==> config.mk <==
export PLATFORM = ihp-sg13g2
export DESIGN_NAME = ring_tune_ctrl_flat
export DESIGN_NICKNAME = d
export VERILOG_FILES = /design/src/rtl/ring_tune_ctrl_if.sv /design/src/rtl/ring_tune_ctrl.sv /design/src/flat_wrapper.sv
export SDC_FILE = /design/constraint.sdc
export NUM_CORES = 1
export LEC_CHECK = 0
export ABC_AREA = 1
export BUFFER_PORTS_ARGS = -buffer_cell sg13g2_buf_2
export CORE_UTILIZATION = 30
export CTS_CLUSTER_DIAMETER = 120
export CTS_CLUSTER_SIZE = 5
export DETAILED_ROUTE_END_ITERATION = 7
export PLACE_DENSITY = 0.56
export SETUP_SLACK_MARGIN = 0.05
export SYNTH_ARGS = -nofsm -noshare
export SYNTH_HDL_FRONTEND = slang
export SYNTH_SLANG_ARGS = --single-unit
==> constraint.sdc <==
create_clock -name clk -period 2.1 [get_ports clk]
set_clock_uncertainty 0.15 [all_clocks]
set_input_delay 0.105 -clock clk [delete_from_list [all_inputs] [get_ports clk]]
set_output_delay 0.105 -clock clk [all_outputs]
set_load 0.05 [all_outputs]
==> src/rtl/ring_tune_ctrl_if.sv <==
`default_nettype none
// +----------------------------------------------------------------------------+
// | ring_tune_ctrl_if : control, heater-DAC and monitor-ADC bundle of one ring |
// | Rev 1.0 - initial release                                                  |
// +----------------------------------------------------------------------------+
interface ring_tune_ctrl_if #(
  parameter int DAC_W = 8,
  parameter int ADC_W = 10
);
  logic             start;
  logic             abort;
  logic [DAC_W-1:0] heater_code;
  logic             adc_req;
  logic             adc_valid;
  logic [ADC_W-1:0] adc_data;
  logic             busy;
  logic             locked;
  logic             done;
  logic             lock_lost;
  logic [DAC_W-1:0] peak_code;
  logic [ADC_W-1:0] peak_pwr;

  // master is the tuning controller; slave is the ADC/host environment
  modport master (
    input  start, abort, adc_valid, adc_data,
    output heater_code, adc_req, busy, locked, done, lock_lost, peak_code, peak_pwr
  );

  modport slave (
    output start, abort, adc_valid, adc_data,
    input  heater_code, adc_req, busy, locked, done, lock_lost, peak_code, peak_pwr
  );
endinterface
`default_nettype wire

==> src/rtl/ring_tune_ctrl.sv <==
`default_nettype none
// +----------------------------------------------------------------------------+
// | ring_tune_ctrl : sweeps a microring heater, parks it at peak drop power    |
// |                  and relocks automatically when the monitored power sags   |
// | Rev 1.0 - initial release                                                  |
// +----------------------------------------------------------------------------+
module ring_tune_ctrl #(
  parameter int DAC_W       = 8,
  parameter int ADC_W       = 10,
  parameter int STEP        = 1,
  parameter int SETTLE_CYC  = 4,
  parameter int MON_PERIOD  = 64,
  parameter int LOCK_THRESH = 16
) (
  input  logic            clk,
  input  logic            rst_n,
  ring_tune_ctrl_if.master bus
);

  localparam int c_CNT_MAX = (SETTLE_CYC > MON_PERIOD) ? SETTLE_CYC : MON_PERIOD;
  localparam int c_CNT_W   = $clog2(c_CNT_MAX + 1);

  localparam logic [c_CNT_W-1:0] c_SETTLE_LAST = c_CNT_W'(SETTLE_CYC - 1);
  localparam logic [c_CNT_W-1:0] c_MON_LAST    = c_CNT_W'(MON_PERIOD - 1);
  localparam logic [DAC_W:0]     c_STEP        = (DAC_W + 1)'(STEP);
  localparam logic [ADC_W:0]     c_THRESH      = (ADC_W + 1)'(LOCK_THRESH);

  typedef enum logic [2:0] {
    S_IDLE     = 3'd0,
    S_SETTLE   = 3'd1,
    S_WAIT     = 3'd2,
    S_LOCKED   = 3'd3,
    S_MON_WAIT = 3'd4
  } state_t;

  state_t             r_state;
  logic [c_CNT_W-1:0] r_cnt;
  logic [DAC_W-1:0]   r_heater;
  logic               r_adc_req;
  logic               r_busy;
  logic               r_locked;
  logic               r_done;
  logic               r_lock_lost;
  logic [DAC_W-1:0]   r_peak_code;
  logic [ADC_W-1:0]   r_peak_pwr;

  logic               w_better;
  logic [DAC_W-1:0]   w_new_peak_code;
  logic [ADC_W-1:0]   w_new_peak_pwr;
  logic [DAC_W:0]     w_next_code;
  logic               w_sweep_end;
  logic               w_sag;
  logic               w_sag_hit;
  logic               w_restart;

  // Strict compare keeps the lowest code among equal-power samples
  assign w_better        = bus.adc_data > r_peak_pwr;
  assign w_new_peak_code = w_better ? r_heater : r_peak_code;
  assign w_new_peak_pwr  = w_better ? bus.adc_data : r_peak_pwr;
  assign w_next_code     = {1'b0, r_heater} + c_STEP;
  assign w_sweep_end     = w_next_code[DAC_W];

  assign w_sag     = ({1'b0, bus.adc_data} + c_THRESH) < {1'b0, r_peak_pwr};
  assign w_sag_hit = (r_state == S_MON_WAIT) && bus.adc_valid && w_sag;

  // start is honoured only outside an active sweep; a power sag relaunches too
  assign w_restart = (bus.start && (r_state == S_IDLE || r_state == S_LOCKED ||
                                    r_state == S_MON_WAIT)) || w_sag_hit;

  always_ff @(posedge clk or negedge rst_n) begin
    if (!rst_n) begin
      r_state     <= S_IDLE;
      r_cnt       <= '0;
      r_heater    <= '0;
      r_adc_req   <= 1'b0;
      r_busy      <= 1'b0;
      r_locked    <= 1'b0;
      r_done      <= 1'b0;
      r_lock_lost <= 1'b0;
      r_peak_code <= '0;
      r_peak_pwr  <= '0;
    end else begin
      r_adc_req   <= 1'b0;
      r_done      <= 1'b0;
      r_lock_lost <= 1'b0;

      if (bus.abort) begin
        r_state  <= S_IDLE;
        r_cnt    <= '0;
        r_heater <= '0;
        r_busy   <= 1'b0;
        r_locked <= 1'b0;
      end else if (w_restart) begin
        r_state     <= S_SETTLE;
        r_cnt       <= '0;
        r_heater    <= '0;
        r_peak_code <= '0;
        r_peak_pwr  <= '0;
        r_busy      <= 1'b1;
        r_locked    <= 1'b0;
        r_lock_lost <= w_sag_hit;
      end else begin
        case (r_state)
          S_IDLE: begin
            r_cnt <= '0;
          end

          S_SETTLE: begin
            if (r_cnt == c_SETTLE_LAST) begin
              r_adc_req <= 1'b1;
              r_state   <= S_WAIT;
            end else begin
              r_cnt <= r_cnt + 1'b1;
            end
          end

          S_WAIT: begin
            if (bus.adc_valid) begin
              r_peak_code <= w_new_peak_code;
              r_peak_pwr  <= w_new_peak_pwr;
              r_cnt       <= '0;
              if (w_sweep_end) begin
                r_state  <= S_LOCKED;
                r_heater <= w_new_peak_code;
                r_done   <= 1'b1;
                r_busy   <= 1'b0;
                r_locked <= 1'b1;
              end else begin
                r_state  <= S_SETTLE;
                r_heater <= w_next_code[DAC_W-1:0];
              end
            end
          end

          S_LOCKED: begin
            if (r_cnt == c_MON_LAST) begin
              r_adc_req <= 1'b1;
              r_state   <= S_MON_WAIT;
            end else begin
              r_cnt <= r_cnt + 1'b1;
            end
          end

          S_MON_WAIT: begin
            if (bus.adc_valid) begin
              r_state <= S_LOCKED;
              r_cnt   <= '0;
            end
          end

          default: begin
            r_state  <= S_IDLE;
            r_cnt    <= '0;
            r_heater <= '0;
            r_busy   <= 1'b0;
            r_locked <= 1'b0;
          end
        endcase
      end
    end
  end

  assign bus.heater_code = r_heater;
  assign bus.adc_req     = r_adc_req;
  assign bus.busy        = r_busy;
  assign bus.locked      = r_locked;
  assign bus.done        = r_done;
  assign bus.lock_lost   = r_lock_lost;
  assign bus.peak_code   = r_peak_code;
  assign bus.peak_pwr    = r_peak_pwr;

endmodule
`default_nettype wire
==> src/flat_wrapper.sv <==
// flat-port wrapper written by rule: the top's interface ports become plain ports
module ring_tune_ctrl_flat 
#(
  parameter int DAC_W       = 8,
  parameter int ADC_W       = 10,
  parameter int STEP        = 1,
  parameter int SETTLE_CYC  = 4,
  parameter int MON_PERIOD  = 64,
  parameter int LOCK_THRESH = 16
)
  (clk, rst_n, bus_start, bus_abort, bus_adc_valid, bus_adc_data, bus_heater_code, bus_adc_req, bus_busy, bus_locked, bus_done, bus_lock_lost, bus_peak_code, bus_peak_pwr);
  ring_tune_ctrl_if #(.DAC_W(DAC_W), .ADC_W(ADC_W)) bus_i ();
  input  logic clk;
  input  logic rst_n;
  input wire logic [$bits(bus_i.start)-1:0] bus_start;
  input wire logic [$bits(bus_i.abort)-1:0] bus_abort;
  input wire logic [$bits(bus_i.adc_valid)-1:0] bus_adc_valid;
  input wire logic [$bits(bus_i.adc_data)-1:0] bus_adc_data;
  output wire logic [$bits(bus_i.heater_code)-1:0] bus_heater_code;
  output wire logic [$bits(bus_i.adc_req)-1:0] bus_adc_req;
  output wire logic [$bits(bus_i.busy)-1:0] bus_busy;
  output wire logic [$bits(bus_i.locked)-1:0] bus_locked;
  output wire logic [$bits(bus_i.done)-1:0] bus_done;
  output wire logic [$bits(bus_i.lock_lost)-1:0] bus_lock_lost;
  output wire logic [$bits(bus_i.peak_code)-1:0] bus_peak_code;
  output wire logic [$bits(bus_i.peak_pwr)-1:0] bus_peak_pwr;
  assign bus_i.start = bus_start;
  assign bus_i.abort = bus_abort;
  assign bus_i.adc_valid = bus_adc_valid;
  assign bus_i.adc_data = bus_adc_data;
  assign bus_heater_code = bus_i.heater_code;
  assign bus_adc_req = bus_i.adc_req;
  assign bus_busy = bus_i.busy;
  assign bus_locked = bus_i.locked;
  assign bus_done = bus_i.done;
  assign bus_lock_lost = bus_i.lock_lost;
  assign bus_peak_code = bus_i.peak_code;
  assign bus_peak_pwr = bus_i.peak_pwr;
  ring_tune_ctrl #(.DAC_W(DAC_W), .ADC_W(ADC_W), .STEP(STEP), .SETTLE_CYC(SETTLE_CYC), .MON_PERIOD(MON_PERIOD), .LOCK_THRESH(LOCK_THRESH)) u_core (.clk(clk), .rst_n(rst_n), .bus(bus_i));
endmodule
==> results of run 1 <==
==> cell type report <==
class                   instances  area [um2]  area share
flip-flops and latches         41        2010       0.370
clock inverters                 7        38.1     0.00702
clock buffers                   9         131      0.0241
inverters                      57         321      0.0591
multi-input cells             256        2200       0.404
repair buffers                 76         737       0.136
==> registers in the layout, summed over array words and instances (netlist names) <==
register                cells
u_core.bus.peak_pwr        10
u_core.bus.heater_code      8
u_core.bus.peak_code        8
u_core.r_cnt                7
u_core.r_state              3
u_core.bus.adc_req          1
u_core.bus.busy             1
u_core.bus.done             1
u_core.bus.lock_lost        1
u_core.bus.locked           1
==> cell usage after synthesis, drive strengths merged <==
cell type    n  area share
xor2         1      0.0032
nor4         2      0.0072
inv         57       0.070
xnor2        9       0.029
nand3b       2      0.0056
nor3         1      0.0020
nand3       16       0.032
nor2b        1      0.0020
nor2        40       0.066
nand2      110        0.18
buf          4      0.0076
o21ai       39       0.078
a21oi       12       0.026
nand4        4      0.0096
a22oi       10       0.024
dfrbpq      41        0.44
nand2b       9       0.018
==> cells by family after synthesis <==
kind of cell           count (synthesis)
AND/OR/NAND/NOR                      185
XOR/XNOR                              10
flip-flops                            41
buffers and inverters                 61
AO/OA/AOI/OAI                         61
==> path summary, 6_finish.rpt <==
kind	end	slack [ps]	start	cells past startpoint
max	u_core.bus.peak_pwr[3]$_DFFE_PN0P_	170	bus_adc_data[2]	22
min	u_core.bus.peak_pwr[7]$_DFFE_PN0P_	30	bus_adc_data[7]	5
max reg2reg	u_core.bus.peak_pwr[3]$_DFFE_PN0P_	270	u_core.bus.peak_pwr[2]$_DFFE_PN0P_	19
min reg2reg	u_core.r_cnt[3]$_DFFE_PN0P_	140	u_core.r_cnt[3]$_DFFE_PN0P_	2
max in group asynchronous	u_core.bus.peak_code[7]$_DFFE_PN0P_	950	rst_n	4
min in group asynchronous	u_core.bus.locked$_DFFE_PN0P_	300	rst_n	2
==> power by group through the flow <==
stage	Sequential, W	Clock, W	Combinational, W
after floorplan	0.00157	0	0.000441
after global placement	0.00138	0	0.000899
after detailed placement	0.00138	0	0.000902
after CTS	0.00137	0.000381	0.000916
after global routing	0.00138	0.000420	0.00103
final	0.00136	0.000369	0.000936
==> worst register-to-register path, stage delays in order (launching register included) <==
cell,delay (ps)
dfrbpq_1,230
nor2_1,60
nor2_1,100
nand2_1,70
nand2_1,40
nand2_1,60
nand2_1,40
nand2_1,50
nand2_1,40
nand2_1,50
nand2_1,40
nand2_1,60
nand2_2,50
nand2_2,60
nand2_2,50
nand2_2,80
a22oi_1,200
buf_4,180
nand2_1,60
o21ai_1,40
==> routing by layer <==
metal	global-route usage	part of all wire
Metal2	0.138	0.57
Metal3	0.0823	0.41
Metal5	0	0
Metal4	0	0.015
==> what timing repair did <==
| action | 4_1_cts | 5_1_grt |
|---|---|---|
| endpoints found under the setup margin | 0 | 21 |
| hold buffers | 9 | 1 |
| resized for setup | 0 | 3 |
| setup buffers | 0 | 7 |
| endpoints found under the hold margin | 10 | 1 |
==> through the flow <==
step | instance area, um2 | utilization | worst slack [ps]
after detailed placement | 5040 | 0.339 | 182
after global routing | 5430 | 0.365 | 20.8
after global placement | 5040 | 0.339 | 279
final | 5430 | 0.365 | 174
after CTS | 5350 | 0.360 | 75.8
after floorplan | 4560 | - | 416
==> qor.yml, run 1 <==
status: "finished clean"
p_comb_frac: 0.351
synth-simple-area-share: 0.322
vias: 2470
synth_nets: 373
critical_path_buf_inv_count: 4
p_sw_w: 0.000934
io_pins: 46
syn_area_per_cell_um2: 12.7
final_common_cell: "nand2_1"
tightest_slew_ps: 270
cp_max_fo: 8
cts_sinks: 41
fmax_mhz: 519
seq_area_frac_synth: 0.441
hold_ws_ps: 26.8
clk_path_buf_depth: 2
tns_ps: 0
final_cell_mix: "nand2_1, inv_1, buf_2"
hpwl_um: 7320
areaGrowthSynthToFinish_pct: 19.1
synth_cell_types: 23
finalHoldViolations: 0
cp.arrival_ps: 1880
drv_fanout: 0
synth_mux_area_frac: 0
crit_path_top_delay_cell: "dlygate4sd3_1"
fin_crit_ps: 1930
netlist_area_um2: 4560
tap_cells: 0
final_cells: 446
post_drt_wl_per_cell_um: 20.9
coreArea_um2: 14900
cts_tree: "built"
synth_cells: 358
cpPeakStageDelay_ps: 360
slew_violations: 0
cts_made_buffers: 9
synth_comb_area_leader: "simple AND/OR/NAND/NOR gates"
diodes: 0
nFillCells: 1025
layout-drive-gt1-share: 0.170
hp-class: "in2reg"
first_pass_iters: 4
cp.required_ps: 2060
rows: 32
grt_pass1_vias: 2511
die_area_um2: 25100
dr_wl_metal3_um: 3850
die_h_um: 158
totalWireLength_um: 9300
die_x_um: 158
grt_max_degree: 9
finalPower_w: 0.00267
avgViaCountPerCell: 5.54
numPlacedInstances: 413
synth-seq-cells: 41
end_kind: "flip-flop"
rsz0062_at_grt: "yes"
globalplace.congestion: 0.454
port-buffer-count: 45
relSlewSlack: 0.892
power.internal_w: 0.00173
clk-insertion-delay-late_ps: 240
cp_common_cell: "nand2_1"
critical_path.top_delay_family: "simple AND/OR/NAND/NOR gates"
first_iter_violations: 133
cp-start-kind: "input pin"
clk_pin_slew_worst_paths_ps: 40
setup_viol: 0
overflow: 0
cts-root-buf: "buf_4"
sw_frac_of_total: 0.350
grt_pass1_wl_um: 15200
irDropWorstVdd_mv: 4.74
wl_metal2_um: 5320
p_clk_frac: 0.138
worstPathCellList: "dlygate4sd3_1 > buf_2 > inv_2 > nor2_1 > nor2_1 > nand2_1 > nand2_1 > nand2_1 > nand2_1 > nand2_1 > nand2_1 > nand2_1 > nand2_1 > nand2_1 > nand2_2 > nand2_2 > nand2_2 > nand2_2 > a22oi_1 > buf_4 > nand2_1 > o21ai_1"
ant_nets: 0
critical_path_class: "in2reg"
antenna_found_initial: 0
p_leak_nw: 602
cellPowerDensity_nw_per_um2: 491
fin_nets: 456
wl_metal4_um: 137
cap_violations: 0
grt_use_total: 0.0535
seqPwrFrac: 0.511
drc: 0
synth_xor_xnor_area_share: 0.0318
period_share: 0.917
initial_core_util: 0.307
cts_max_level: 3
yosys_warnings: 1
synth_compound_area_frac: 0.128
Power figures use the tool's default switching activity.
==> inputs of run 2 (changes only) <==
--- a/config.mk
+++ b/config.mk
@@ -7,12 +7,15 @@
 export LEC_CHECK = 0
 export ABC_AREA = 1
 export BUFFER_PORTS_ARGS = -buffer_cell sg13g2_buf_2
+export CELL_PAD_IN_SITES_DETAIL_PLACEMENT = 0
+export CELL_PAD_IN_SITES_GLOBAL_PLACEMENT = 1
 export CORE_UTILIZATION = 30
 export CTS_CLUSTER_DIAMETER = 120
 export CTS_CLUSTER_SIZE = 5
 export DETAILED_ROUTE_END_ITERATION = 7
-export PLACE_DENSITY = 0.56
+export PLACE_DENSITY = 0.68
 export SETUP_SLACK_MARGIN = 0.05
+export SLEW_MARGIN = 10
 export SYNTH_ARGS = -nofsm -noshare
 export SYNTH_HDL_FRONTEND = slang
 export SYNTH_SLANG_ARGS = --single-unit
==> qor.yml, run 2 (synthesized netlist as in run 1, its figures left out) <==
status: "finished clean"
cp_common_cell: "nand2_1"
critical_path.top_delay_family: "simple AND/OR/NAND/NOR gates"
coreArea_um2: 14900  # unchanged
clk-insertion-delay-late_ps: 240  # about the same
io_pins: 46  # unchanged
finalPower_w: 0.00269  # +0.74%
cp_max_fo: 5  # -3
ant_nets: 0  # unchanged
avgViaCountPerCell: 5.39  # -2.7%
clk_path_buf_depth: 2  # unchanged
cts_tree: "built"
initial_core_util: 0.307  # unchanged
tightest_slew_ps: 254  # -15.7 ps
diodes: 0  # unchanged
end_kind: "flip-flop"
post_drt_wl_per_cell_um: 20.9  # about the same
cts_sinks: 41  # unchanged
fin_nets: 459  # +0.66%
grt_pass1_vias: 2529  # +0.72%
cap_violations: 0  # unchanged
rsz0062_at_grt: "no"
final_common_cell: "nand2_1"
fin_crit_ps: 1910  # -16.4 ps
fin_util: 0.368  # +0.00269
cp.arrival_ps: 1890  # about the same
totalWireLength_um: 9360  # +0.63%
cts-root-buf: "buf_4"
largest_reg_flops: 10  # unchanged
grt_use_total: 0.0538  # +0.000242
slew_violations: 0  # unchanged
cellPowerDensity_nw_per_um2: 491  # about the same
period_share: 0.909  # -0.00782
setup_viol: 0  # unchanged
drc: 0  # unchanged
crit_path_top_delay_cell: "dlygate4sd3_1"
fin_ws_ps: 191  # +16.4 ps
tns_ps: 0  # unchanged
cp-start-kind: "input pin"
irDropWorstVdd_mv: 12.7  # +170%
critical_path_buf_inv_count: 4  # unchanged
vias: 2419  # -2.1%
cp.required_ps: 2080  # +20 ps
port-buffer-count: 45  # unchanged
p_leak_nw: 597  # -0.85%
critical_path_class: "in2reg"
die_x_um: 158  # unchanged
tap_cells: 0  # unchanged
die_h_um: 158  # unchanged
pre_cts_ws_ps: 180  # -1.79 ps
hpwl_um: 7250  # -1.0%
finalHoldViolations: 0  # unchanged
grt_max_degree: 9  # unchanged
die_area_um2: 25100  # unchanged
grt_pass1_wl_um: 15100  # -1.1%
final_cell_mix: "nand2_1, inv_1, buf_2"
hold_ws_ps: 15.9  # -10.9 ps
cpPeakStageDelay_ps: 360  # about the same
relSlewSlack: 0.899  # +0.00627
drv_fanout: 0  # unchanged
areaGrowthSynthToFinish_pct: 20.0
layout-drive-gt1-share: 0.174  # +0.00332
cts_made_buffers: 9  # unchanged
first_iter_violations: 67  # -50%
overflow: 0  # unchanged
antenna_found_initial: 0  # unchanged
worstPathCellList: "dlygate4sd3_1 > buf_2 > inv_2 > nor2_1 > nor2_1 > nand2_1 > nand2_1 > nand2_1 > nand2_1 > nand2_1 > nand2_1 > nand2_1 > nand2_1 > nand2_1 > nand2_2 > nand2_2 > nand2_2 > nor2_1 > o21ai_1 > nand2_2 > buf_2 > nor2_1 > nor2_1"
hp-class: "in2reg"
rows: 32  # unchanged
cts_max_level: 3  # unchanged
globalplace.congestion: 0.459  # +1.1%
first_pass_iters: 4  # unchanged
clk_pin_slew_worst_paths_ps: 50  # about the same
fmax_mhz: 524  # +0.86%
-- run 2: routing by layer --
metal / GRT usage / routed length [um]
Metal4: 0 / 52
Metal2: 0.133 / 5230
Metal5: 0 / 0
Metal3: 0.0869 / 4080
-- run 2: what timing repair did --
action	in CTS	in global routing
gates resized for setup	0	3
setup endpoints to repair	0	25
setup buffers	0	7
hold buffers	9	0
endpoints found under the hold margin	11	0
-- run 2: path summary, 6_finish.rpt --
kind / startpoint / to / slack (ps) / cells after the start
setup / recovery: bus_adc_data[2] / u_core.bus.heater_code[6]$_DFFE_PN0P_ / 190 / 23
max in group asynchronous: rst_n / u_core.bus.heater_code[3]$_DFFE_PN0P_ / 910 / 4
hold / removal: bus_adc_data[5] / u_core.bus.peak_pwr[5]$_DFFE_PN0P_ / 20 / 5
min in group asynchronous: rst_n / u_core.r_state[0]$_DFFE_PN0P_ / 310 / 2
hold reg to reg: u_core.r_cnt[3]$_DFFE_PN0P_ / u_core.r_cnt[3]$_DFFE_PN0P_ / 150 / 2
setup reg to reg: u_core.bus.peak_pwr[2]$_DFFE_PN0P_ / u_core.bus.heater_code[6]$_DFFE_PN0P_ / 290 / 20
-- run 2: through the flow --
step | std cells | area (um2)
finish | 449 | 5470
global route | 449 | 5470
CTS | 442 | 5400
detailed placement | 417 | 5080
global placement | 417 | 5080
floorplan | 358 | 4560
-- run 2: final cells by class --
type                    instances  area [um2]
multi-input cells             256        2200
repair buffers                 79         777
flip-flops and latches         41        2010
clock buffers                   9         131
clock inverters                 7        38.1
inverters                      57         321
fillers                      1028        9390
-- run 2: worst register-to-register path, stage by stage (launching register included) --
cell and delay [ps]:
dfrbpq_1 230, nor2_1 60, nor2_1 100, nand2_1 80, nand2_1 40, nand2_1 50, nand2_1 40, nand2_1 50
nand2_1 40, nand2_1 50, nand2_1 40, nand2_1 60, nand2_2 50, nand2_2 60, nand2_2 60, nor2_1 50
o21ai_1 110, nand2_2 150, buf_2 130, nor2_1 80, nor2_1 40
-- run 2: report_power, final --
| part | internal [W] | switching (W) |
|---|---|---|
| registers | 0.00127 | 0.0000969 |
| clock network | 0.000168 | 0.000197 |
| logic | 0.000313 | 0.000644 |
